This run uses the IHP SG13G2 PDK with a modified .lib file. The gates' delay, capacitance and power values were changed, so the results differ from those of the original IHP SG13G2. The other PDK files (.lef, .gds, wire RC) are unchanged.

`config.mk`:
```
export PLATFORM = ihp-sg13g2
export DESIGN_NAME = l2k_ram_arb
export DESIGN_NICKNAME = d
export VERILOG_FILES = /design/src/rtl/l2k_ram_arb.sv
export SDC_FILE = /design/constraint.sdc
export NUM_CORES = 1
export LEC_CHECK = 0
export ABC_AREA = 1
export BUFFER_PORTS_ARGS = -buffer_cell sg13g2_buf_2
export CAP_MARGIN = 15
export CORE_UTILIZATION = 50
export DETAILED_ROUTE_END_ITERATION = 16
export LIB_FILES = /design/modified/sg13g2_stdcell_typ_1p20V_25C.lib
export PLACE_DENSITY = 0.81
export SYNTH_ARGS = -nofsm -noshare
export SYNTH_HDL_FRONTEND = slang
export SYNTH_SLANG_ARGS = --single-unit
```
`constraint.sdc`:
```
create_clock -name clk -period 1.5 [get_ports clk]
set_clock_uncertainty 0.1 [all_clocks]
set_input_delay 0.075 -clock clk [delete_from_list [all_inputs] [get_ports clk]]
set_output_delay 0.075 -clock clk [all_outputs]
set_load 0.05 [all_outputs]
```
`src/rtl/l2k_ram_arb.sv`:
```
// l2k_ram_arb
//   Round-robin arbiter that merges NUM_CORES scheduler RAM ports onto one
//   external RAM bus. Only one transaction is in flight at a time. A watchdog
//   completes a hung RAM cycle with an error after TIMEOUT_CYCLES BUSY cycles
//   (TIMEOUT_CYCLES = 0 disables it). Every output is registered.
//
// Ports
//   clk          in   clock, all state on the rising edge
//   rst          in   asynchronous active-low reset
//   cli_addr     in   client i address at [32*i +: 32]
//   cli_wdata    in   client i write data at [32*i +: 32]
//   cli_we       in   client i write enable (1 = write)
//   cli_ce       in   client i request, held until its cli_rdy
//   cli_rdata    out  shared read data, valid with any cli_rdy bit
//   cli_rdy      out  one-cycle completion pulse to the granted client
//   cli_err      out  with cli_rdy: transaction ended by the watchdog
//   grant        out  one-hot current owner, 0 when idle
//   ram_addr     out  RAM address
//   ram_data_out out  RAM write data
//   ram_data_in  in   RAM read data, sampled when ram_rdy = 1
//   ram_rdy      in   RAM completion, only looked at while a command is active
//   ram_we       out  RAM write enable
//   ram_ce       out  RAM command active
module l2k_ram_arb #(
  parameter int NUM_CORES      = 4,
  parameter int TIMEOUT_CYCLES = 1024
) (
  input  logic                     clk,
  input  logic                     rst,
  input  logic [NUM_CORES*32-1:0]  cli_addr,
  input  logic [NUM_CORES*32-1:0]  cli_wdata,
  input  logic [NUM_CORES-1:0]     cli_we,
  input  logic [NUM_CORES-1:0]     cli_ce,
  output logic [31:0]              cli_rdata,
  output logic [NUM_CORES-1:0]     cli_rdy,
  output logic                     cli_err,
  output logic [NUM_CORES-1:0]     grant,
  output logic [31:0]              ram_addr,
  output logic [31:0]              ram_data_out,
  input  logic [31:0]              ram_data_in,
  input  logic                     ram_rdy,
  output logic                     ram_we,
  output logic                     ram_ce
);

  localparam int PTR_W = (NUM_CORES > 1) ? $clog2(NUM_CORES) : 1;
  localparam int WD_W  = (TIMEOUT_CYCLES > 0) ? $clog2(TIMEOUT_CYCLES + 1) : 1;
  // Watchdog value seen on the last BUSY cycle allowed before the timeout fires.
  localparam logic [WD_W-1:0] WD_LAST = (TIMEOUT_CYCLES > 0) ? WD_W'(TIMEOUT_CYCLES - 1) : '0;
  localparam logic [WD_W-1:0] WD_MAX  = '1;

  typedef enum logic [1:0] {
    ST_IDLE = 2'd0,
    ST_BUSY = 2'd1,
    ST_DONE = 2'd2
  } state_t;

  state_t                state_r;
  state_t                state_s;
  logic [PTR_W-1:0]      ptr_r;
  logic [PTR_W-1:0]      ptr_s;
  logic [WD_W-1:0]       wdog_r;
  logic [WD_W-1:0]       wdog_s;

  logic                  req_found_s;
  logic [PTR_W-1:0]      win_idx_s;
  logic [PTR_W-1:0]      scan_idx_s;
  logic [PTR_W-1:0]      next_ptr_s;
  logic [NUM_CORES-1:0]  win_onehot_s;
  logic                  wd_hit_s;

  logic [31:0]           cli_rdata_s;
  logic [NUM_CORES-1:0]  cli_rdy_s;
  logic                  cli_err_s;
  logic [NUM_CORES-1:0]  grant_s;
  logic [31:0]           ram_addr_s;
  logic [31:0]           ram_data_out_s;
  logic                  ram_we_s;
  logic                  ram_ce_s;

  // Round-robin pick: first requester scanning ptr, ptr+1, ... modulo NUM_CORES.
  always_comb begin
    req_found_s = 1'b0;
    win_idx_s   = '0;
    scan_idx_s  = '0;
    for (int k = 0; k < NUM_CORES; k++) begin
      scan_idx_s  = PTR_W'((int'(ptr_r) + k) % NUM_CORES);
      win_idx_s   = (cli_ce[scan_idx_s] && !req_found_s) ? scan_idx_s : win_idx_s;
      req_found_s = req_found_s | cli_ce[scan_idx_s];
    end
  end

  // Winner decode, pointer advance past the winner, and watchdog expiry.
  always_comb begin
    win_onehot_s = '0;
    for (int i = 0; i < NUM_CORES; i++) begin
      win_onehot_s[i] = (PTR_W'(i) == win_idx_s);
    end
    next_ptr_s = PTR_W'((int'(win_idx_s) + 1) % NUM_CORES);
    wd_hit_s   = (TIMEOUT_CYCLES > 0) && (wdog_r == WD_LAST);
  end

  // Next-state and next-output logic; every register holds unless told otherwise.
  always_comb begin
    state_s        = state_r;
    ptr_s          = ptr_r;
    wdog_s         = wdog_r;
    cli_rdata_s    = cli_rdata;
    cli_rdy_s      = cli_rdy;
    cli_err_s      = cli_err;
    grant_s        = grant;
    ram_addr_s     = ram_addr;
    ram_data_out_s = ram_data_out;
    ram_we_s       = ram_we;
    ram_ce_s       = ram_ce;
    case (state_r)
      ST_IDLE: begin
        if (req_found_s) begin
          ram_addr_s     = cli_addr[{win_idx_s, 5'd0} +: 32];
          ram_data_out_s = cli_wdata[{win_idx_s, 5'd0} +: 32];
          ram_we_s       = cli_we[win_idx_s];
          ram_ce_s       = 1'b1;
          grant_s        = win_onehot_s;
          ptr_s          = next_ptr_s;
          wdog_s         = '0;
          state_s        = ST_BUSY;
        end else begin
          grant_s   = '0;
          cli_rdy_s = '0;
          cli_err_s = 1'b0;
          ram_we_s  = 1'b0;
          ram_ce_s  = 1'b0;
          state_s   = ST_IDLE;
        end
      end
      ST_BUSY: begin
        // Saturating count: a disabled or very long watchdog must never wrap.
        wdog_s = (wdog_r == WD_MAX) ? wdog_r : wdog_r + WD_W'(1);
        // ram_rdy wins over a watchdog expiry in the same cycle.
        if (ram_rdy) begin
          cli_rdata_s = ram_data_in;
          cli_rdy_s   = grant;
          cli_err_s   = 1'b0;
          ram_ce_s    = 1'b0;
          ram_we_s    = 1'b0;
          state_s     = ST_DONE;
        end else if (wd_hit_s) begin
          cli_rdata_s = 32'hFFFF_FFFF;
          cli_rdy_s   = grant;
          cli_err_s   = 1'b1;
          ram_ce_s    = 1'b0;
          ram_we_s    = 1'b0;
          state_s     = ST_DONE;
        end else begin
          state_s = ST_BUSY;
        end
      end
      ST_DONE: begin
        cli_rdy_s = '0;
        cli_err_s = 1'b0;
        grant_s   = '0;
        state_s   = ST_IDLE;
      end
      default: begin
        cli_rdy_s = '0;
        cli_err_s = 1'b0;
        grant_s   = '0;
        ram_ce_s  = 1'b0;
        ram_we_s  = 1'b0;
        state_s   = ST_IDLE;
      end
    endcase
  end

  // State and output registers; reset clears everything, including ram_ce mid-cycle.
  always_ff @(posedge clk or negedge rst) begin
    if (!rst) begin
      state_r      <= ST_IDLE;
      ptr_r        <= '0;
      wdog_r       <= '0;
      cli_rdata    <= 32'h0000_0000;
      cli_rdy      <= '0;
      cli_err      <= 1'b0;
      grant        <= '0;
      ram_addr     <= 32'h0000_0000;
      ram_data_out <= 32'h0000_0000;
      ram_we       <= 1'b0;
      ram_ce       <= 1'b0;
    end else begin
      state_r      <= state_s;
      ptr_r        <= ptr_s;
      wdog_r       <= wdog_s;
      cli_rdata    <= cli_rdata_s;
      cli_rdy      <= cli_rdy_s;
      cli_err      <= cli_err_s;
      grant        <= grant_s;
      ram_addr     <= ram_addr_s;
      ram_data_out <= ram_data_out_s;
      ram_we       <= ram_we_s;
      ram_ce       <= ram_ce_s;
    end
  end

endmodule

```
`ihp-sg13g2_excerpts/config.mk`:
```
# From ihp-sg13g2/config.mk (excerpt)
# A value set with ?= is a default, which the design's own settings replace.
export DONT_USE_CELLS += \
sg13g2_lgcp_1 \
sg13g2_sighold \
sg13g2_slgcp_1 \
sg13g2_dfrbp_2
export IO_PLACER_V ?= Metal2
export IO_PLACER_H ?= Metal3
export CORE_MARGIN ?= 17.5
export PLACE_DENSITY ?= 0.65
export MIN_ROUTING_LAYER    ?= Metal2
export MAX_ROUTING_LAYER    ?= Metal5
```
`ihp-sg13g2_excerpts/tech.lef`:
```
# From ihp-sg13g2/lef/sg13g2_tech.lef (excerpt)
LAYER Metal2
  TYPE ROUTING ;
  DIRECTION VERTICAL ;
  PITCH 0.48 ;
  WIDTH 0.20 ;
END Metal2
LAYER Metal3
  TYPE ROUTING ;
  DIRECTION HORIZONTAL ;
  PITCH 0.42 ;
  WIDTH 0.20 ;
END Metal3
LAYER Metal4
  TYPE ROUTING ;
  DIRECTION VERTICAL ;
  PITCH 0.48 ;
  WIDTH 0.20 ;
END Metal4
LAYER Metal5
  TYPE ROUTING ;
  DIRECTION HORIZONTAL ;
  PITCH 0.42 ;
  WIDTH 0.20 ;
END Metal5
# From ihp-sg13g2/lef/sg13g2_stdcell.lef (excerpt)
SITE CoreSite
  CLASS CORE ;
  SIZE 0.48 BY 3.78 ;
END CoreSite
```
`ihp-sg13g2_excerpts/setRC.tcl`:
```
# From ihp-sg13g2/setRC.tcl (excerpt)
# Resistance in kohm and capacitance in pF, per um of wire. Final timing uses extracted values instead.
set_layer_rc -layer Metal2 -resistance 2.53519E-03 -capacitance 1.69121E-04
set_layer_rc -layer Metal3 -resistance 1.54329E-03 -capacitance 1.82832E-04
set_layer_rc -layer Metal4 -resistance 6.31424E-04 -capacitance 1.66454E-04
set_layer_rc -layer Metal5 -resistance 6.84051E-04 -capacitance 8.57431E-05
set_wire_rc -signal -resistance 2.07259E-03 -capacitance 1.73072E-04
set_wire_rc -clock -resistance 2.48603E-03 -capacitance 1.44812E-04
```
`ihp-sg13g2_excerpts/modified/cells.lib`:
```
/* Modified .lib (not the original IHP SG13G2 values) */
/* Excerpt of the modified library that the flow read. It holds, for a selection of cell families,
   the type with the most total area after synthesis of the first run. Some cells of the worst setup
   path after layout of the first run are included. Delay tables are given for some arcs of that
   path, cut to the rows and columns near its slews and loads. Further tables are examples, with
   their first few index points only. Everything else is left out. */
/* /design/modified/sg13g2_stdcell_typ_1p20V_25C.lib (modified) */
library (sg13g2_stdcell_typ_1p20V_25C) {
  delay_model : table_lookup;
  capacitive_load_unit (1,pf);
  leakage_power_unit : "1pW";
  time_unit : "1ns";
  voltage_unit : "1V";
  input_threshold_pct_fall : 50;
  input_threshold_pct_rise : 50;
  nom_voltage : 1.2;
  output_threshold_pct_fall : 50;
  output_threshold_pct_rise : 50;
  slew_lower_threshold_pct_fall : 20;
  slew_lower_threshold_pct_rise : 20;
  slew_upper_threshold_pct_fall : 80;
  slew_upper_threshold_pct_rise : 80;
  power_lut_template (POWER_7x7ds1) {
    variable_1 : input_transition_time;
    variable_2 : total_output_net_capacitance;
  }
  lu_table_template (TIMING_DELAY_7x7ds1) {
    variable_1 : input_net_transition;
    variable_2 : total_output_net_capacitance;
  }
  power_lut_template (passive_POWER_7x1ds1) {
    variable_1 : input_transition_time;
  }
  cell (sg13g2_a21oi_1) {
    area : 9.072;
    cell_leakage_power : 137.372;
    pin (Y) {
      direction : "output";
      function : "!((A1*A2)+B1)";
      timing () {
        related_pin : "A1";
        timing_sense : negative_unate;
        timing_type : combinational;
        cell_rise (TIMING_DELAY_7x7ds1) {
          index_1 ("0.0186, 0.0966, 0.174");
          index_2 ("0.001, 0.0234, 0.039");
          values ( \
            "0.0497248, 0.189425, 0.28486", \
            "0.0770067, 0.223832, 0.319716", \
            "0.0919408, 0.252759, 0.349864" \
          );
        }
      }
    }
    pin (A1) {
      direction : "input";
      capacitance : 0.00283308;
      rise_capacitance : 0.00280676;
      fall_capacitance : 0.0028594;
    }
    pin (A2) {
      direction : "input";
      capacitance : 0.00286652;
      rise_capacitance : 0.00291007;
      fall_capacitance : 0.00282297;
    }
    pin (B1) {
      direction : "input";
      capacitance : 0.00270559;
      rise_capacitance : 0.00277187;
      fall_capacitance : 0.00263932;
    }
  }
  cell (sg13g2_and2_1) {
    area : 9.072;
    cell_leakage_power : 163.756;
    pin (X) {
      direction : "output";
      function : "(A*B)";
      timing () {
        related_pin : "A";
        timing_sense : positive_unate;
        timing_type : combinational;
        cell_rise (TIMING_DELAY_7x7ds1) {
          index_1 ("0.0186, 0.0966, 0.174");
          index_2 ("0.001, 0.0234");
          values ( \
            "0.0682864, 0.139134", \
            "0.101442, 0.173292", \
            "0.123199, 0.195901" \
          );
        }
      }
    }
    pin (A) {
      direction : "input";
      capacitance : 0.00310192;
      rise_capacitance : 0.00310413;
      fall_capacitance : 0.0030997;
    }
    pin (B) {
      direction : "input";
      capacitance : 0.00309407;
      rise_capacitance : 0.00315919;
      fall_capacitance : 0.00302894;
    }
  }
  cell (sg13g2_buf_4) {
    area : 14.5152;
    pin (X) {
      direction : "output";
      function : "A";
      timing () {
        related_pin : "A";
        timing_sense : positive_unate;
        timing_type : combinational;
        cell_fall (TIMING_DELAY_7x7ds1) {
          index_1 ("0.0186, 0.0966");
          index_2 ("0.001, 0.0936");
          values ( \
            "0.0530779, 0.107649", \
            "0.0848683, 0.140297" \
          );
        }
      }
    }
    pin (A) {
      direction : "input";
      capacitance : 0.00377619;
      rise_capacitance : 0.00393638;
      fall_capacitance : 0.00361601;
    }
  }
  cell (sg13g2_buf_8) {
    area : 23.5872;
    cell_leakage_power : 900.497;
    pin (X) {
      direction : "output";
      function : "A";
    }
    pin (A) {
      direction : "input";
      capacitance : 0.0087371;
      rise_capacitance : 0.00888303;
      fall_capacitance : 0.00859117;
    }
  }
  cell (sg13g2_dfrbpq_1) {
    area : 48.9888;
    cell_leakage_power : 627.935;
    pin (Q) {
      direction : "output";
      function : "IQ";
    }
    pin (CLK) {
      direction : "input";
      capacitance : 0.00318513;
      rise_capacitance : 0.00341475;
      fall_capacitance : 0.00291724;
      internal_power () {
        rise_power (passive_POWER_7x1ds1) {
          index_1 ("0.0186, 0.0966");
          values ( \
            "0.00938978, 0.00906142" \
          );
        }
      }
    }
    pin (D) {
      direction : "input";
      capacitance : 0.00163256;
      rise_capacitance : 0.00162096;
      fall_capacitance : 0.00164418;
    }
    pin (RESET_B) {
      direction : "input";
      capacitance : 0.00584966;
      rise_capacitance : 0.00586108;
      fall_capacitance : 0.00584014;
    }
    ff (IQ,IQN) {
      clear : "RESET_B'";
      clocked_on : "CLK";
      next_state : "D";
    }
  }
  cell (sg13g2_dfrbpq_2) {
    area : 50.8032;
    pin (Q) {
      direction : "output";
      function : "IQ";
      timing () {
        related_pin : "CLK";
        timing_sense : non_unate;
        timing_type : rising_edge;
        cell_rise (TIMING_DELAY_7x7ds1) {
          index_1 ("0.0186, 0.0966");
          index_2 ("0.0468, 0.078, 0.1296");
          values ( \
            "0.212928, 0.251696, 0.315427", \
            "0.246339, 0.285077, 0.348892" \
          );
        }
      }
    }
    pin (CLK) {
      direction : "input";
      capacitance : 0.00319592;
      rise_capacitance : 0.00342593;
      fall_capacitance : 0.00292757;
    }
    pin (D) {
      direction : "input";
      capacitance : 0.00163677;
      rise_capacitance : 0.00162533;
      fall_capacitance : 0.00164823;
    }
    pin (RESET_B) {
      direction : "input";
      capacitance : 0.00590033;
      rise_capacitance : 0.00591224;
      fall_capacitance : 0.0058904;
    }
    ff (IQ,IQN) {
      clear : "RESET_B'";
      clocked_on : "CLK";
      next_state : "D";
    }
  }
  cell (sg13g2_inv_1) {
    area : 5.4432;
    cell_leakage_power : 85.0543;
    pin (Y) {
      direction : "output";
      function : "!(A)";
      timing () {
        related_pin : "A";
        timing_sense : negative_unate;
        timing_type : combinational;
        cell_rise (TIMING_DELAY_7x7ds1) {
          index_1 ("0.0186, 0.0966, 0.174");
          index_2 ("0.001, 0.0234");
          values ( \
            "0.0195365, 0.0806521", \
            "0.0378417, 0.12101", \
            "0.0469863, 0.152978" \
          );
        }
      }
      internal_power () {
        related_pin : "A";
        rise_power (POWER_7x7ds1) {
          index_1 ("0.0186, 0.0966, 0.174");
          index_2 ("0.001, 0.0234, 0.039");
          values ( \
            "0.00208017, 0.00267497, 0.00266679", \
            "0.00207955, 0.00234386, 0.00244889", \
            "0.00233092, 0.00226756, 0.002331" \
          );
        }
      }
    }
    pin (A) {
      direction : "input";
      capacitance : 0.0025807;
      rise_capacitance : 0.00262728;
      fall_capacitance : 0.00253414;
    }
  }
  cell (sg13g2_mux2_2) {
    area : 19.9584;
    cell_leakage_power : 278.363;
    pin (X) {
      direction : "output";
      function : "(!S*A0)+(S*A1)";
      timing () {
        related_pin : "A0";
        timing_sense : positive_unate;
        timing_type : combinational;
        cell_rise (TIMING_DELAY_7x7ds1) {
          index_1 ("0.0186, 0.0966, 0.174");
          index_2 ("0.001, 0.0468");
          values ( \
            "0.0531067, 0.0989796", \
            "0.0753365, 0.121473", \
            "0.091486, 0.138592" \
          );
        }
      }
    }
    pin (A0) {
      direction : "input";
      capacitance : 0.00327105;
      rise_capacitance : 0.00331763;
      fall_capacitance : 0.00322447;
    }
    pin (A1) {
      direction : "input";
      capacitance : 0.00339282;
      rise_capacitance : 0.00343956;
      fall_capacitance : 0.00334608;
    }
    pin (S) {
      direction : "input";
      capacitance : 0.00594977;
      rise_capacitance : 0.00600455;
      fall_capacitance : 0.00589499;
    }
  }
  cell (sg13g2_nand2_2) {
    area : 10.8864;
    pin (Y) {
      direction : "output";
      function : "!(A*B)";
      timing () {
        related_pin : "A";
        timing_sense : negative_unate;
        timing_type : combinational;
        cell_fall (TIMING_DELAY_7x7ds1) {
          index_1 ("0.0186, 0.0966, 0.174");
          index_2 ("0.001, 0.0468, 0.078");
          values ( \
            "0.0299797, 0.138766, 0.210584", \
            "0.0525573, 0.183476, 0.256166", \
            "0.0652962, 0.22231, 0.29946" \
          );
        }
      }
    }
    pin (A) {
      direction : "input";
      capacitance : 0.00514429;
      rise_capacitance : 0.00522948;
      fall_capacitance : 0.00505911;
    }
    pin (B) {
      direction : "input";
      capacitance : 0.00525608;
      rise_capacitance : 0.00547613;
      fall_capacitance : 0.00503603;
    }
  }
  cell (sg13g2_nand2b_1) {
    area : 9.072;
    cell_leakage_power : 147.911;
    pin (Y) {
      direction : "output";
      function : "!(!A_N*B)";
    }
    pin (A_N) {
      direction : "input";
      capacitance : 0.00206281;
      rise_capacitance : 0.00209033;
      fall_capacitance : 0.00203528;
    }
    pin (B) {
      direction : "input";
      capacitance : 0.00278334;
      rise_capacitance : 0.00289221;
      fall_capacitance : 0.00267448;
    }
  }
  cell (sg13g2_nor2_1) {
    area : 7.2576;
    cell_leakage_power : 154.238;
    pin (Y) {
      direction : "output";
      function : "!(A+B)";
      timing () {
        related_pin : "A";
        timing_sense : negative_unate;
        timing_type : combinational;
        cell_fall (TIMING_DELAY_7x7ds1) {
          index_1 ("0.0186, 0.0966, 0.174");
          index_2 ("0.001, 0.0234");
          values ( \
            "0.0178544, 0.0544282", \
            "0.0365201, 0.0875054", \
            "0.0472242, 0.112638" \
          );
        }
      }
      internal_power () {
        related_pin : "B";
        rise_power (POWER_7x7ds1) {
          index_1 ("0.0186, 0.0966");
          index_2 ("0.001, 0.0234");
          values ( \
            "0.00208262, 0.00247215", \
            "0.00200484, 0.002236" \
          );
        }
      }
    }
    pin (A) {
      direction : "input";
      capacitance : 0.00349678;
      rise_capacitance : 0.00346401;
      fall_capacitance : 0.00352956;
    }
    pin (B) {
      direction : "input";
      capacitance : 0.00335692;
      rise_capacitance : 0.00344169;
      fall_capacitance : 0.00327214;
    }
  }
  cell (sg13g2_nor2b_2) {
    area : 12.7008;
    pin (Y) {
      direction : "output";
      function : "!(A+!B_N)";
      timing () {
        related_pin : "A";
        timing_sense : negative_unate;
        timing_type : combinational;
        cell_fall (TIMING_DELAY_7x7ds1) {
          index_1 ("0.174, 0.3294");
          index_2 ("0.001, 0.0468");
          values ( \
            "0.0350891, 0.11158", \
            "0.0439277, 0.148567" \
          );
        }
      }
    }
    pin (A) {
      direction : "input";
      capacitance : 0.0065224;
      rise_capacitance : 0.00670218;
      fall_capacitance : 0.00634263;
    }
    pin (B_N) {
      direction : "input";
      capacitance : 0.00308254;
      rise_capacitance : 0.00313377;
      fall_capacitance : 0.00303131;
    }
  }
  cell (sg13g2_o21ai_1) {
    area : 9.072;
    cell_leakage_power : 191.226;
    pin (Y) {
      direction : "output";
      function : "!((A1+A2)*B1)";
      timing () {
        related_pin : "A1";
        timing_sense : negative_unate;
        timing_type : combinational;
        cell_rise (TIMING_DELAY_7x7ds1) {
          index_1 ("0.0186, 0.0966");
          index_2 ("0.001, 0.0234");
          values ( \
            "0.0661731, 0.221391", \
            "0.0943948, 0.253472" \
          );
        }
      }
    }
    pin (A1) {
      direction : "input";
      capacitance : 0.00343898;
      rise_capacitance : 0.00353346;
      fall_capacitance : 0.0033445;
    }
    pin (A2) {
      direction : "input";
      capacitance : 0.00340741;
      rise_capacitance : 0.00359809;
      fall_capacitance : 0.00321673;
    }
    pin (B1) {
      direction : "input";
      capacitance : 0.00327382;
      rise_capacitance : 0.00336561;
      fall_capacitance : 0.00318203;
    }
  }
}
```
Results with the modified .lib:
Yosys cells after proc, flatten, opt, wreduce, memory -nomap -nowiden. Cells that the tools add are included.

Add/subtract/negate cells: 5. Order comparisons: 5. Eq/ne operators: 11. Shift-type cells: 2. Multiplexer cells: 39. Bitwise gates (word level): 4. Reduce and logical (&&, ||, !) cells: 15.

Operators by type and width (number): 128-bit by 8-bit variable part select with 32-bit output (2); 32-bit two-way mux (2); 11-bit two-way mux (2); 11-bit one-hot mux with 2 select lines (1); 4-bit two-way mux (4); 4-bit one-hot mux with 2 select lines (2); 2-bit by 3-bit less-than comparator with 1-bit output (second input constant) (5); 1-bit two-way mux (13); 2-bit two-way mux (6); 11-bit by 1-bit adder with 11-bit output (second input constant) (1); 11-bit by 10-bit equality test with 1-bit output (second input constant) (1); 11-bit equality test (second input constant) (1); 1-bit binary-select mux with 2-bit select (5); 2-bit AND reduction (4); 2-bit inequality test (second input constant) (3); 1-bit one-hot mux with 3 select lines (2); 2-bit by 1-bit adder with 2-bit output (second input constant) (2); 2-bit adder (second input constant) (2); 2-bit equality test (first input constant) (2); 2-bit zero test (2); 2-bit one-hot mux with 2 select lines (1); 2-bit nonzero test (2); 1-bit logical AND (3); 1-bit zero test (3); 8 further kinds (10).

Bits in registers: 122. Input port bits: 299. Output and inout bits: 107.

Logic depth before layout (Yosys ltp). Gate-level depths: netlist of the first run.

Depth after elaboration: 12. Mapped depth: 19. Depth with buffers taken out: 16.

Worst setup path before layout of the first run. Ideal clock, no wire load.

Path type: register to register. From: register ptr_r[0]. To: register ram_addr[12]. Setup time: 0.104 ns. Data arrival time: 1.137 ns. Required time: 1.296 ns. Path slack: 0.159 ns. Stages on the path, launching flop included: 18. Period minus slack after synthesis: 1.341 ns. Path through: dfrbpq_1 buf_8 nor2_1 nor2_1 mux2_2 nor2_1 nor2b_1 inv_1 nor2b_1 buf_8 nor2_1 inv_4 buf_16 buf_8 nor2b_1 nand2b_1 nor2b_1 nor2_1.

Word-level cells in the longest chain between the ends: 9. Elaborated cells on any way between the ends: 26. Classes of those cells: 3 x add/sub; 1 x shift; 12 x mux; 3 x bitwise; 7 x reduce/logical.

Ends and longest elaborated chain: from (decl) (line 60) `logic [PTR_W-1:0] ptr_r;`; from (signal assigned) (line 191) `ptr_r <= ptr_s;`; 2-bit by 1-bit adder with 2-bit output (line 87) `scan_idx_s = PTR_W'((int'(ptr_r) + k) % NUM_CORES);`; 1-bit binary-select mux with 2-bit select (line 88, 89); 1-bit two-way mux (implied by the code) (line 88, 89); 1-bit bitwise OR (line 89) `req_found_s = req_found_s | cli_ce[scan_idx_s];`; 1-bit zero test or 1-bit bitwise OR (tied branches) (line 88, 89); 1-bit logical AND or 1-bit zero test (tied branches) (line 88) `win_idx_s = (cli_ce[scan_idx_s] && !req_found_s) ? scan_idx_s : win_idx_s;`; 2-bit two-way mux or 1-bit logical AND (tied branches) (line 88); 2-bit two-way mux (line 88); 128-bit by 8-bit variable part select with 32-bit output (line 119) `ram_addr_s = cli_addr[{win_idx_s, 5'd0} +: 32];`; to (signal assigned) (line 197) `ram_addr <= ram_addr_s;`; to (decl) (line 38) `output logic [31:0] ram_addr,`.

Parallel ways exist; a longest one is shown, timed or not. The select of a mux whose other input is x is not followed. A chain may end at the register's enable or synchronous reset.

Worst setup path in the final report of the first run.
From: register ptr_r[0]. To: register ram_addr[4].

The elaborated chain is that of the path after synthesis.

The excerpt's cells in the synthesized netlist of the first run.
Cells by type: dfrbpq_1 (number 122, area of all instances 5976.6 µm²); nor2_1 (number 264, area of all instances 1916.0 µm²); inv_1 (number 174, area of all instances 947.1 µm²); a21oi_1 (number 93, area of all instances 843.7 µm²); nand2b_1 (number 64, area of all instances 580.6 µm²); buf_8 (number 23, area of all instances 542.5 µm²); buf_4 (number 9, area of all instances 130.6 µm²); mux2_2 (number 2, area of all instances 39.9 µm²); nand2_2 (number 3, area of all instances 32.7 µm²); and2_1 (number 2, area of all instances 18.1 µm²); nor2b_2 (number 1, area of all instances 12.7 µm²); o21ai_1 (number 1, area of all instances 9.1 µm²); types not in the excerpt (17) (number 380, area of all instances 3602.4 µm²); total (number 1138, area of all instances 14652.1 µm²).

Cell delays on the worst setup path of the routed design of the first run. With extracted wires. A load is pins plus wire; the timer also models wire resistance, so a delay can differ from the table's value at that load.

Path type: register to register. Clock arrival at the launching flip-flop: 0.3055 ns.

Arc by arc: dfrbpq_2 (arc CLK to Q, edge in and out rise to rise, input wire delay 0.0000 ns, input slew 0.0242 ns, output load 0.0597 pF, cell delay 0.2310 ns); buf_8 (arc A to X, edge in and out rise to rise, input wire delay 0.0004 ns, input slew 0.1137 ns, output load 0.0322 pF, cell delay 0.0947 ns); nor2_2 (arc B to Y, edge in and out rise to fall, input wire delay 0.0001 ns, input slew 0.0278 ns, output load 0.0082 pF, cell delay 0.0225 ns); nor2_2 (arc A to Y, edge in and out fall to rise, input wire delay 0.0001 ns, input slew 0.0214 ns, output load 0.0270 pF, cell delay 0.0834 ns); nor2_2 (arc A to Y, edge in and out rise to fall, input wire delay 0.0006 ns, input slew 0.0893 ns, output load 0.0106 pF, cell delay 0.0457 ns); nor2_2 (arc B to Y, edge in and out fall to rise, input wire delay 0.0002 ns, input slew 0.0282 ns, output load 0.0133 pF, cell delay 0.0510 ns); nand2_2 (arc A to Y, edge in and out rise to fall, input wire delay 0.0002 ns, input slew 0.0506 ns, output load 0.0128 pF, cell delay 0.0696 ns); buf_2 (arc A to X, edge in and out fall to fall, input wire delay 0.0001 ns, input slew 0.0575 ns, output load 0.0180 pF, cell delay 0.0866 ns); nor4_2 (arc C to Y, edge in and out fall to rise, input wire delay 0.0003 ns, input slew 0.0342 ns, output load 0.0262 pF, cell delay 0.1755 ns); nor2b_2 (arc A to Y, edge in and out rise to fall, input wire delay 0.0010 ns, input slew 0.1905 ns, output load 0.0417 pF, cell delay 0.1052 ns); buf_2 (arc A to X, edge in and out fall to fall, input wire delay 0.0011 ns, input slew 0.0852 ns, output load 0.0319 pF, cell delay 0.1135 ns); buf_4 (arc A to X, edge in and out fall to fall, input wire delay 0.0008 ns, input slew 0.0527 ns, output load 0.0582 pF, cell delay 0.0996 ns); buf_2 (arc A to X, edge in and out fall to fall, input wire delay 0.0013 ns, input slew 0.0503 ns, output load 0.0231 pF, cell delay 0.0897 ns); buf_4 (arc A to X, edge in and out fall to fall, input wire delay 0.0001 ns, input slew 0.0405 ns, output load 0.0542 pF, cell delay 0.0928 ns); nor2_1 (arc B to Y, edge in and out fall to rise, input wire delay 0.0001 ns, input slew 0.0469 ns, output load 0.0143 pF, cell delay 0.0889 ns); nor2_1 (arc A to Y, edge in and out rise to fall, input wire delay 0.0003 ns, input slew 0.0957 ns, output load 0.0068 pF, cell delay 0.0496 ns).

Data arrival time: 1.8116 ns. Required time: 1.5980 ns. Path slack: -0.2136 ns.

Results with the modified .lib:
==> qor.yml, run 1 <==
final_layout:
  layout-drive-gt1-share_pct: 38.11
  fin_cells: 1994
  final.fill_count: 447
  nNetsFinal: 2289
  fin_util_pct: 95.56
  synthToLayoutAreaGrowth_pct: 85.34
  antenna_cells: 0
  final_cell_mix: "buf_2 (426), dlygate4sd3_1 (284), nor2_1 (214)"
  final_common_cell: "buf_2"
cts:
  h-tree-depth: 5
  clockBufferDepth: 3
  cts_buffers: 49
  cts_tree: "built"
  clk_pin_slew_ps: 20
  worst_skew_pair.late_latency_ps: 310
  clock-root-buffer: "buf_8"
  cts.sinks: 122
critical_path:
  path_cells: "buf_8 > nor2_2 > nor2_2 > nor2_2 > nor2_2 > nand2_2 > buf_2 > nor4_2 > nor2b_2 > buf_2 > buf_4 > buf_2 > buf_4 > nor2_1 > nor2_1"
  reg2regPathDepth: 15
  timing.rr.start: "ptr_r[0]"
  setup.worst_path.end_class: "register"
  arrival_ps: 1810
  slowest_stage: "dfrbpq_2"
  crit_required_ps: 1600
  worstSetupPathType: "register to register"
  reg2reg_to: "ram_addr[4]"
  ff2ff_setup_slack_ps: -210
  startpoint_type: "register"
  worstPathMaxFanout: 8
  slowest_delay_ps: 230
  cpMostUsedCell: "nor2_2"
floorplanning:
  num_io_pins: 406
  core_area_mm2: 0.02842
  fp-row-count: 44
  n_tap_cell: 0
  die_w_um: 206.2
  die_h_um: 206.2
  die_area_mm2: 0.04251
  initial_core_util_pct: 51.56
placement:
  placed_cells: 1619
  hpwl_um: 36050
  io_buffer_count: 405
  gp_congestion: 0.6322
  pre_cts_ws_ps: -119.1
sta:
  max_slew_margin_pct: 89.63
  post-route-min-period_ps: 1714
  worstMarginPinSlew_ps: 260.0
  min_period_over_period_pct: 114.2
  finalHoldWorstSlack_ps: 55.33
  drv_fanout: 1
  slew_violations: 0
  rsz0062_at_grt: "yes"
  max_freq_ghz: 0.5836
  hold_viol_final: 0
  layout_setup_ws_ps: -213.6
  setup_viol: 96
power:
  p_total_mw: 33.13
  p_leak_nw: 667.9
  ir_drop_v: 0.02729
  powerDensity_mw_per_mm2: 1220
global_routing:
  grt_pass1_vias: 12240
  gr-total-overflow: 0
  antenna_found_initial: 0
  grt_usage_pct: 21.40
  grt_pass1_wl_um: 98960
  grt_start_max_net_pins: 17
detailed_routing:
  viasPerCell: 7.009
  wl_per_cell_um: 43.01
  drt-initial-drc-count: 2288
  via_count: 13980
  firstDrtPassIters: 5
  drc_errors: 0
  wirelength_um: 85760
  ant_nets: 0
synthesis:
  ys_seq_area_share_pct: 40.79
  synth-simple-area-share_pct: 37.19
  synthMuxAreaShare_pct: 0.3963
  synth_comb_area_leader: "simple AND/OR/NAND/NOR gates"
  syn-num-nets: 1437
  synth-xor-area-share_pct: 0
  yosys_warnings: 1
  synth_cells: 1138
  synth_compound_area_share_pct: 7.819
  synth_cell_types: 29
  synth-seq-cells: 122
  syn-cell-area_mm2: 0.01465
  syn_area_per_cell_um2: 12.88
status:
  status: "finished with violations"
  violations: "max-fanout violations, negative setup slack"
worst_hold_path:
  hold_start: "cli_wdata[125]"
  holdCritPathClass: "input port to register"
  whs_endpoint: "ram_data_out[29]"
  worstHoldPathCells: 7
flow_run:
  cap_violations: 0
[logic make-up (layout without fill, tap and decap cells)]
family | count (synthesis) | count (layout)
compound gates | 121 | 121
buf+inv | 243 | 1099
flops | 122 | 122
mux | 3 | 3
simple gates | 649 | 649
[layout make-up]
type / instances / area, um2 / share of cell area [%]
sequential: 122 / 5982 / 22.03
clock buffer: 55 / 1591 / 5.859
timing repair buffer: 862 / 11000 / 40.52
inverter: 182 / 1085 / 3.995
multi-input combinational: 773 / 7495 / 27.60
[per-layer routing]
metal   track usage (%)  routed length (um)  vias to the layer above
Metal1                -                   -                     5302
Metal2            52.05               34540                     6553
Metal3            28.76               31030                     2020
Metal4            8.132               19620                      101
Metal5          0.06647                 576                        -
[how the worst max path moves through the flow]
stage / to / cells past startpoint / start
5_1_grt: ram_addr[29] / 20 / ptr_r[0]
4_1_cts: ram_data_out[10] / 17 / ptr_r[0]
3_3_place_gp: ram_data_out[27] / 17 / ptr_r[0]
6_report: ram_addr[4] / 15 / ptr_r[0]
3_5_place_dp: ram_addr[11] / 15 / ptr_r[0]
2_1_floorplan: ram_addr[12] / 17 / ptr_r[0]
[what timing repair did]
action,CTS,global route
hold endpoints to repair,105,0
gates resized for setup,13,304
gates cloned,0,0
pin swaps,2,53
hold buffers,284,0
endpoints found under the setup margin,83,107
setup buffers,5,34
[critical path, delay by kind of cell (launching register included)]
family | cells | cell delay (ps)
and+or+nand+nor | 9 | 700
buffers and inverters | 6 | 570
DFF | 1 | 230
[Yosys cell counts, drive strengths merged]
cell / n / share of area (%)
nand3: 1 / 0.062
a22oi: 27 / 2.0
o21ai: 1 / 0.062
nor4: 4 / 0.37
nor2: 271 / 14
nor2b: 192 / 12
nand2: 11 / 0.62
nand2b: 64 / 4.0
mux2: 3 / 0.40
dlygate4sd2: 2 / 0.20
inv: 182 / 7.1
nor3: 104 / 6.5
a21oi: 93 / 5.8
dfrbpq: 122 / 41
buf: 59 / 6.6
and2: 2 / 0.12
[sequential cells by signal, indices dropped and copies added (netlist names)]
signal        count
cli_rdata        32
wdog_r           11
cli_err           1
ptr_r             2
state_r           2
grant             4
ram_data_out     32
cli_rdy           4
ram_ce            1
ram_we            1
ram_addr         32
[metrics by stage]
step	setup TNS, ps	area, um2
floorplan	0	14650
global placement	-935.3	18700
detailed placement	-5516	18710
CTS	0	25050
global route	-13370	27160
finish	-9721	27160
[power by group]
part | total [mW] | internal (mW) | switching (mW)
logic | 21.6 | 8.89 | 12.7
registers | 6.44 | 5.60 | 0.842
clock network | 5.12 | 3.50 | 1.62
total | 33.1 | 18.0 | 15.1
Power figures use the tool's default switching activity.
==> inputs of run 2 (changes only) <==
--- a/config.mk
+++ b/config.mk
@@ -8,10 +8,11 @@
 export ABC_AREA = 1
 export BUFFER_PORTS_ARGS = -buffer_cell sg13g2_buf_2
 export CAP_MARGIN = 15
-export CORE_UTILIZATION = 50
+export CORE_UTILIZATION = 45
 export DETAILED_ROUTE_END_ITERATION = 16
 export LIB_FILES = /design/modified/sg13g2_stdcell_typ_1p20V_25C.lib
-export PLACE_DENSITY = 0.81
+export PLACE_DENSITY = 0.74
 export SYNTH_ARGS = -nofsm -noshare
 export SYNTH_HDL_FRONTEND = slang
 export SYNTH_SLANG_ARGS = --single-unit
+export TNS_END_PERCENT = 30
Results with the modified .lib:
==> run 2 against run 1 <==
Power down 13%. Fmax up 10%. Combinational power down 19%. Die area up 9.2%. The run still ends with max-fanout violations, negative setup slack unresolved. Flip-flop and latch count unchanged. Worst setup slack better by 160 ps. Worst hold slack worse by 38 ps. Clock-buffer cell count unchanged. Largest power group unchanged. Register-to-register slack better by 160 ps. First-iteration DRC count down 52%. Critical path type unchanged.
==> qor.yml, run 2 (synthesis gave the netlist of run 1 again) <==
sta:
  finalHoldWorstSlack_ps: 17.30
  max_freq_ghz: 0.6429
  rsz0062_at_grt: "yes"
  tns_ps: -169.7
  drv_fanout: 1
  post-route-min-period_ps: 1556
  slew_violations: 0
  setup_viol: 7
  worstMarginPinSlew_ps: 243.1
  min_period_over_period_pct: 103.7
  hold_viol_final: 0
  max_slew_margin_pct: 90.30
  layout_setup_ws_ps: -55.57
critical_path:
  timing.rr.start: "ptr_r[0]"
  worstPathMaxFanout: 8
  worstSetupPathType: "register to register"
  crit_cells: 19
  arrival_ps: 1660
  startpoint_type: "register"
  critPathBufInv: 5
  reg2regPathDepth: 19
  reg2reg_to: "ram_addr[29]"
  slowest_stage: "dfrbpq_2"
  path_cells: "buf_8 > nor2_2 > nor2_2 > nor2_2 > nor2_2 > nand2_2 > nor3_2 > nor2b_2 > nor2b_2 > buf_2 > nor2_2 > inv_4 > buf_16 > buf_16 > nor2b_2 > nor2_1 > nand2b_1 > nor2b_1 > nor2_1"
  crit_family: "simple AND/OR/NAND/NOR gates"
  ff2ff_setup_slack_ps: -60
  slowest_delay_ps: 200
  setup.worst_path.end_class: "register"
  crit_required_ps: 1600
  cpMostUsedCell: "nor2_2"
power:
  internal_power_mw: 16.18
  p_comb_share_pct: 60.9
  clkPwrFrac_pct: 17.3
  p_total_mw: 28.69
  netSwitchingFraction_pct: 43.61
  powerDensity_mw_per_mm2: 1106
  switchingPower_mw: 12.51
  p_leak_nw: 927.6
  ir_drop_v: 0.03337
  seq_power_share_pct: 21.8
cts:
  cts_tree: "built"
  clk_pin_slew_ps: 20
  worst_skew_pair.late_latency_ps: 310
  cts_buffers: 49
  h-tree-depth: 5
  cts.sinks: 122
  clockBufferDepth: 3
  clock-root-buffer: "buf_8"
floorplanning:
  core_area_mm2: 0.03198
  die_area_mm2: 0.04642
  initial_core_util_pct: 45.82
  die_w_um: 215.5
  fp-row-count: 47
  die_h_um: 215.5
  num_io_pins: 406
  n_tap_cell: 0
final_layout:
  fin_util_pct: 81.10
  antenna_cells: 0
  multi_input_area_mm2: 0.006980
  synthToLayoutAreaGrowth_pct: 76.98
  layout-drive-gt1-share_pct: 32.08
  final_common_cell: "buf_2"
  nNetsFinal: 2287
  regArea_mm2: 0.005980
  fin_cells: 1992
  final.fill_count: 1064
  final_cell_mix: "buf_2 (442), dlygate4sd3_1 (287), nor2_1 (241)"
  top_regs: "cli_rdata x32, ram_addr x32, ram_data_out x32"
global_routing:
  grt_pass1_wl_um: 87640
  gr-total-overflow: 0
  grt_usage_pct: 17.04
  grt_pass1_vias: 11370
  grt_start_max_net_pins: 17
  antenna_found_initial: 0
worst_hold_path:
  worstHoldPathCells: 7
  hold_start: "cli_addr[40]"
  holdCritPathClass: "input port to register"
  whs_endpoint: "ram_addr[8]"
status:
  violations: "max-fanout violations, negative setup slack"
  status: "finished with violations"
placement:
  hpwl_um: 36080
  gp_congestion: 0.6363
  io_buffer_count: 405
  placed_cells: 1630
detailed_routing:
  drc_errors: 0
  wl_per_cell_um: 33.27
  drt-initial-drc-count: 1089
  firstDrtPassIters: 5
  ant_nets: 0
  viasPerCell: 6.106
  wirelength_um: 66280
  via_count: 12160
flow_run:
  cap_violations: 0
-- run 2: final cells by class --
class	instances	share of cell area, %
repair buffers	860	39.89
multi-input cells	773	26.92
flip-flops and latches	122	23.06
clock buffers	55	6.136
inverters	182	4.002
-- run 2: worst register-to-register path, stage delays in order, from the launching register on --
cell	delay, ps
dfrbpq_2	200
buf_8	80
nor2_2	30
nor2_2	80
nor2_2	40
nor2_2	50
nand2_2	80
nor3_2	70
nor2b_2	30
nor2b_2	70
buf_2	80
nor2_2	30
inv_4	50
buf_16	70
buf_16	60
nor2b_2	20
nor2_1	70
nand2b_1	110
nor2b_1	80
nor2_1	40
-- run 2: repair_timing --
action	in CTS	in global routing
resized for setup	14	118
setup buffers	2	18
pin swaps	0	6
endpoints found under the setup margin	65	96
endpoints found under the hold margin	100	0
hold buffers	287	0
-- run 2: worst max path at each step --
stage,to,slack [ps],start
4_1_cts,ram_data_out[19],-3,ptr_r[0]
6_report,ram_addr[29],-60,ptr_r[0]
5_1_grt,ram_addr[29],-140,ptr_r[0]
3_3_place_gp,ram_data_out[26],-40,ptr_r[0]
3_5_place_dp,ram_data_out[2],-190,ptr_r[0]
2_1_floorplan,ram_addr[12],160,ptr_r[0]
-- run 2: through the flow --
| stage | cell area, um2 | setup slack, ps |
|---|---|---|
| global placement | 18820 | -39.52 |
| finish | 25930 | -55.57 |
| global route | 25930 | -140.6 |
| CTS | 25170 | -2.565 |
| floorplan | 14650 | 159.0 |
| detailed placement | 18830 | -185.0 |
-- run 2: power by group through the flow --
stage | Combinational, mW | Sequential, mW | Clock [mW]
floorplan | 7.99 | 8.24 | 0
detailed placement | 14.0 | 6.14 | 0
global route | 18.3 | 6.34 | 5.12
CTS | 14.7 | 6.15 | 4.87
finish | 17.5 | 6.26 | 4.97
global placement | 13.8 | 6.12 | 0
-- run 2: routing by layer --
layer,vias up,GRT usage (%),wire (um)
Metal5,-,0.03814,156
Metal4,43,3.294,9479
Metal2,5671,41.75,29990
Metal1,5303,-,-
Metal3,1147,25.12,26650
==> inputs of run 3 (changes only) <==
--- a/config.mk
+++ b/config.mk
@@ -5,13 +5,14 @@
 export SDC_FILE = /design/constraint.sdc
 export NUM_CORES = 1
 export LEC_CHECK = 0
-export ABC_AREA = 1
 export BUFFER_PORTS_ARGS = -buffer_cell sg13g2_buf_2
 export CAP_MARGIN = 15
+export CORE_MARGIN = 20
 export CORE_UTILIZATION = 45
 export DETAILED_ROUTE_END_ITERATION = 16
+export GPL_ROUTABILITY_DRIVEN = 0
 export LIB_FILES = /design/modified/sg13g2_stdcell_typ_1p20V_25C.lib
-export PLACE_DENSITY = 0.74
+export PLACE_DENSITY = 0.77
 export SYNTH_ARGS = -nofsm -noshare
 export SYNTH_HDL_FRONTEND = slang
 export SYNTH_SLANG_ARGS = --single-unit
Results with the modified .lib:
==> run 3 against run 2 <==
The flow still finishes with violations (max-fanout violations, negative setup slack). Worst hold slack got worse by 4.1 ps. First-iteration DRC count increased by 28%. Via count decreased by 18%. Non-clock buffer count decreased by 61. Critical endpoint is now ram_addr[2]. Largest power group unchanged. Highest routed layer unchanged.
==> qor.yml, run 3 <==
final_layout:
  layout-drive-gt1-share_pct: 32.82
  top_regs: "cli_rdata x32, ram_addr x32, ram_data_out x32"
  antenna_cells: 0
  final_common_cell: "buf_2"
  nNetsFinal: 1794
  final.fill_count: 655
  regArea_mm2: 0.005978
  multi_input_area_mm2: 0.004913
  synthToLayoutAreaGrowth_pct: 84.74
  final_cell_mix: "buf_2 (424), dlygate4sd3_1 (290), inv_1 (138)"
synthesis:
  ys_top_cells_by_area: "dfrbpq_1 (49%), mux2_1 (20%), a22oi_1 (9.3%)"
  syn-cell-area_mm2: 0.01219
  synth_ff_type: "dfrbpq_1"
  synth_common_cells: "inv_1 (138), mux2_1 (133), dfrbpq_1 (122)"
  syn-num-nets: 997
  synth-seq-cells: 122
  yosysMostFrequentCell: "inv_1"
  synth_top_area_cell: "dfrbpq_1"
  synth_cell_types: 26
  ys_seq_area_share_pct: 49.05
  synth_cells: 698
  yosysTopAreaCellShare_pct: 49.05
  yosys_warnings: 1
  syn_area_per_cell_um2: 17.46
floorplanning:
  n_tap_cell: 0
  fp-row-count: 42
  initial_core_util_pct: 46.77
  num_io_pins: 406
  core_area_mm2: 0.02606
  die_area_mm2: 0.04185
  die_h_um: 204.6
  die_w_um: 204.6
critical_path:
  worstSetupPathType: "register to register"
  crit_family: "buffers and inverters"
  slowest_stage: "dlygate4sd3_1"
  slowest_delay_ps: 350
  worstPathMaxFanout: 7
  reg2regPathDepth: 9
  crit_required_ps: 1580
  setup.worst_path.end_class: "register"
  arrival_ps: 1640
  crit_cells: 9
  ff2ff_setup_slack_ps: -60
  critPathBufInv: 3
  path_cells: "nand2b_1 > a21o_1 > nand3_1 > buf_4 > buf_2 > mux2_1 > dlygate4sd3_1 > a22oi_1 > o21ai_1"
  startpoint_type: "register"
sta:
  max_freq_ghz: 0.6430
  hold_viol_final: 0
  setup_viol: 3
  post-route-min-period_ps: 1555
  tns_ps: -108.1
  layout_setup_ws_ps: -55.23
  drv_fanout: 1
  slew_violations: 0
  rsz0062_at_grt: "yes"
  worstMarginPinSlew_ps: 395.7
  max_slew_margin_pct: 84.22
  min_period_over_period_pct: 103.7
power:
  p_leak_nw: 662.6
  powerDensity_mw_per_mm2: 907.5
  ir_drop_v: 0.008847
cts:
  cts.sinks: 122
  clk_pin_slew_ps: 20
  clockBufferDepth: 3
  clock-root-buffer: "buf_8"
  cts_tree: "built"
  cts_buffers: 49
  h-tree-depth: 5
  worst_skew_pair.late_latency_ps: 310
global_routing:
  grt_pass1_wl_um: 78980
  busiest_layer: "Metal2"
  use_metal3_pct: 25.34
  gr-total-overflow: 0
  grt_usage_pct: 17.31
  grt_use_metal2_pct: 42.34
  antenna_found_initial: 0
  grtUsagemetal4_pct: 3.803
  grt_start_max_net_pins: 17
  grt_pass1_vias: 9150
worst_hold_path:
  worstHoldPathCells: 4
  holdCritPathClass: "input port to register"
detailed_routing:
  via_count: 10010
  drc_errors: 0
  ant_nets: 0
  drt-initial-drc-count: 1391
  wl_per_cell_um: 42.10
  firstDrtPassIters: 5
  wirelength_um: 63110
  viasPerCell: 6.679
status:
  status: "finished with violations"
  violations: "max-fanout violations, negative setup slack"
placement:
  io_buffer_count: 405
  hpwl_um: 31420
  pre_cts_ws_ps: 107.0
flow_run:
  cap_violations: 0
[run 3: cell types whose count changed after synthesis, sizes merged, moves of 4 or more]
| cell | change |
|---|---|
| inv | -44 |
| nor2 | -260 |
| nor2b | -188 |
| a22oi | +78 |
| o21ai | +74 |
| a21oi | -82 |
| nand3 | +4 |
| nor3 | -99 |
| buf | -6 |
| nand2b | -59 |
| a21o | +5 |
| mux2 | +130 |
[run 3: where the power goes]
group	internal, mW	switching (mW)	total, mW
clock network	3.50	1.48	4.97
registers	5.44	0.681	6.12
logic	3.64	5.71	9.34
[run 3: cell families after synthesis]
group / after synthesis / share of synthesized area, %
compound gates: 196 / 16.27
buf+inv: 191 / 10.74
mux: 133 / 19.80
flops: 122 / 49.05
simple gates: 54 / 3.901
xor+xnor: 2 / 0.2382
[run 3: path summary, 6_finish.rpt]
path	end	start
max	ram_addr[2]	ptr_r[1]
min	ram_addr[5]	cli_addr[5]
max reg2reg	ram_addr[2]	ptr_r[1]
min reg2reg	cli_rdy[0]	cli_rdy[0]
max in group asynchronous	cli_rdata[20]	rst
min in group asynchronous	ram_addr[24]	rst
[run 3: cell type report]
type | instances | area share, %
Timing Repair Buffer | 799 | 41.23
Inverter | 138 | 3.336
Sequential cell | 122 | 26.55
Clock buffer | 55 | 7.066
Multi-Input combinational cell | 385 | 21.82
[run 3: per-layer routing]
metal	wire (um)	vias up
Metal4	9824	60
Metal1	-	4099
Metal5	363	-
Metal2	27330	4811
Metal3	25590	1042
[run 3: per-stage QoR]
stage / util, % / power [mW] / instances / hold slack, ps / cell area (um2)
after global placement: 62.01 / 13.73 / 1152 / 127.4 / 16160
after detailed placement: 62.01 / 13.86 / 1152 / 129.6 / 16160
after floorplan: - / 11.42 / 698 / 61.34 / 12190
final: 86.40 / 20.44 / 1499 / 13.17 / 22520
after global routing: 86.40 / 20.97 / 1499 / 11.36 / 22520
after CTS: 83.28 / 19.22 / 1449 / -90.40 / 21700
[run 3: worst reg2reg max path, delay by kind of cell, from the launching register on]
kind / cells / stage delay [ps]
and+or+nand+nor: 2 / 190
DFF: 1 / 180
muxes: 1 / 90
buffers and inverters: 3 / 550
AOI/OAI and AO/OA: 3 / 320
[run 3: timing repair]
item | in CTS | in global routing
resized for setup | 0 | 5
setup buffers | 0 | 2
hold endpoints to repair | 100 | 48
hold buffers | 242 | 48
setup endpoints to repair | 0 | 32
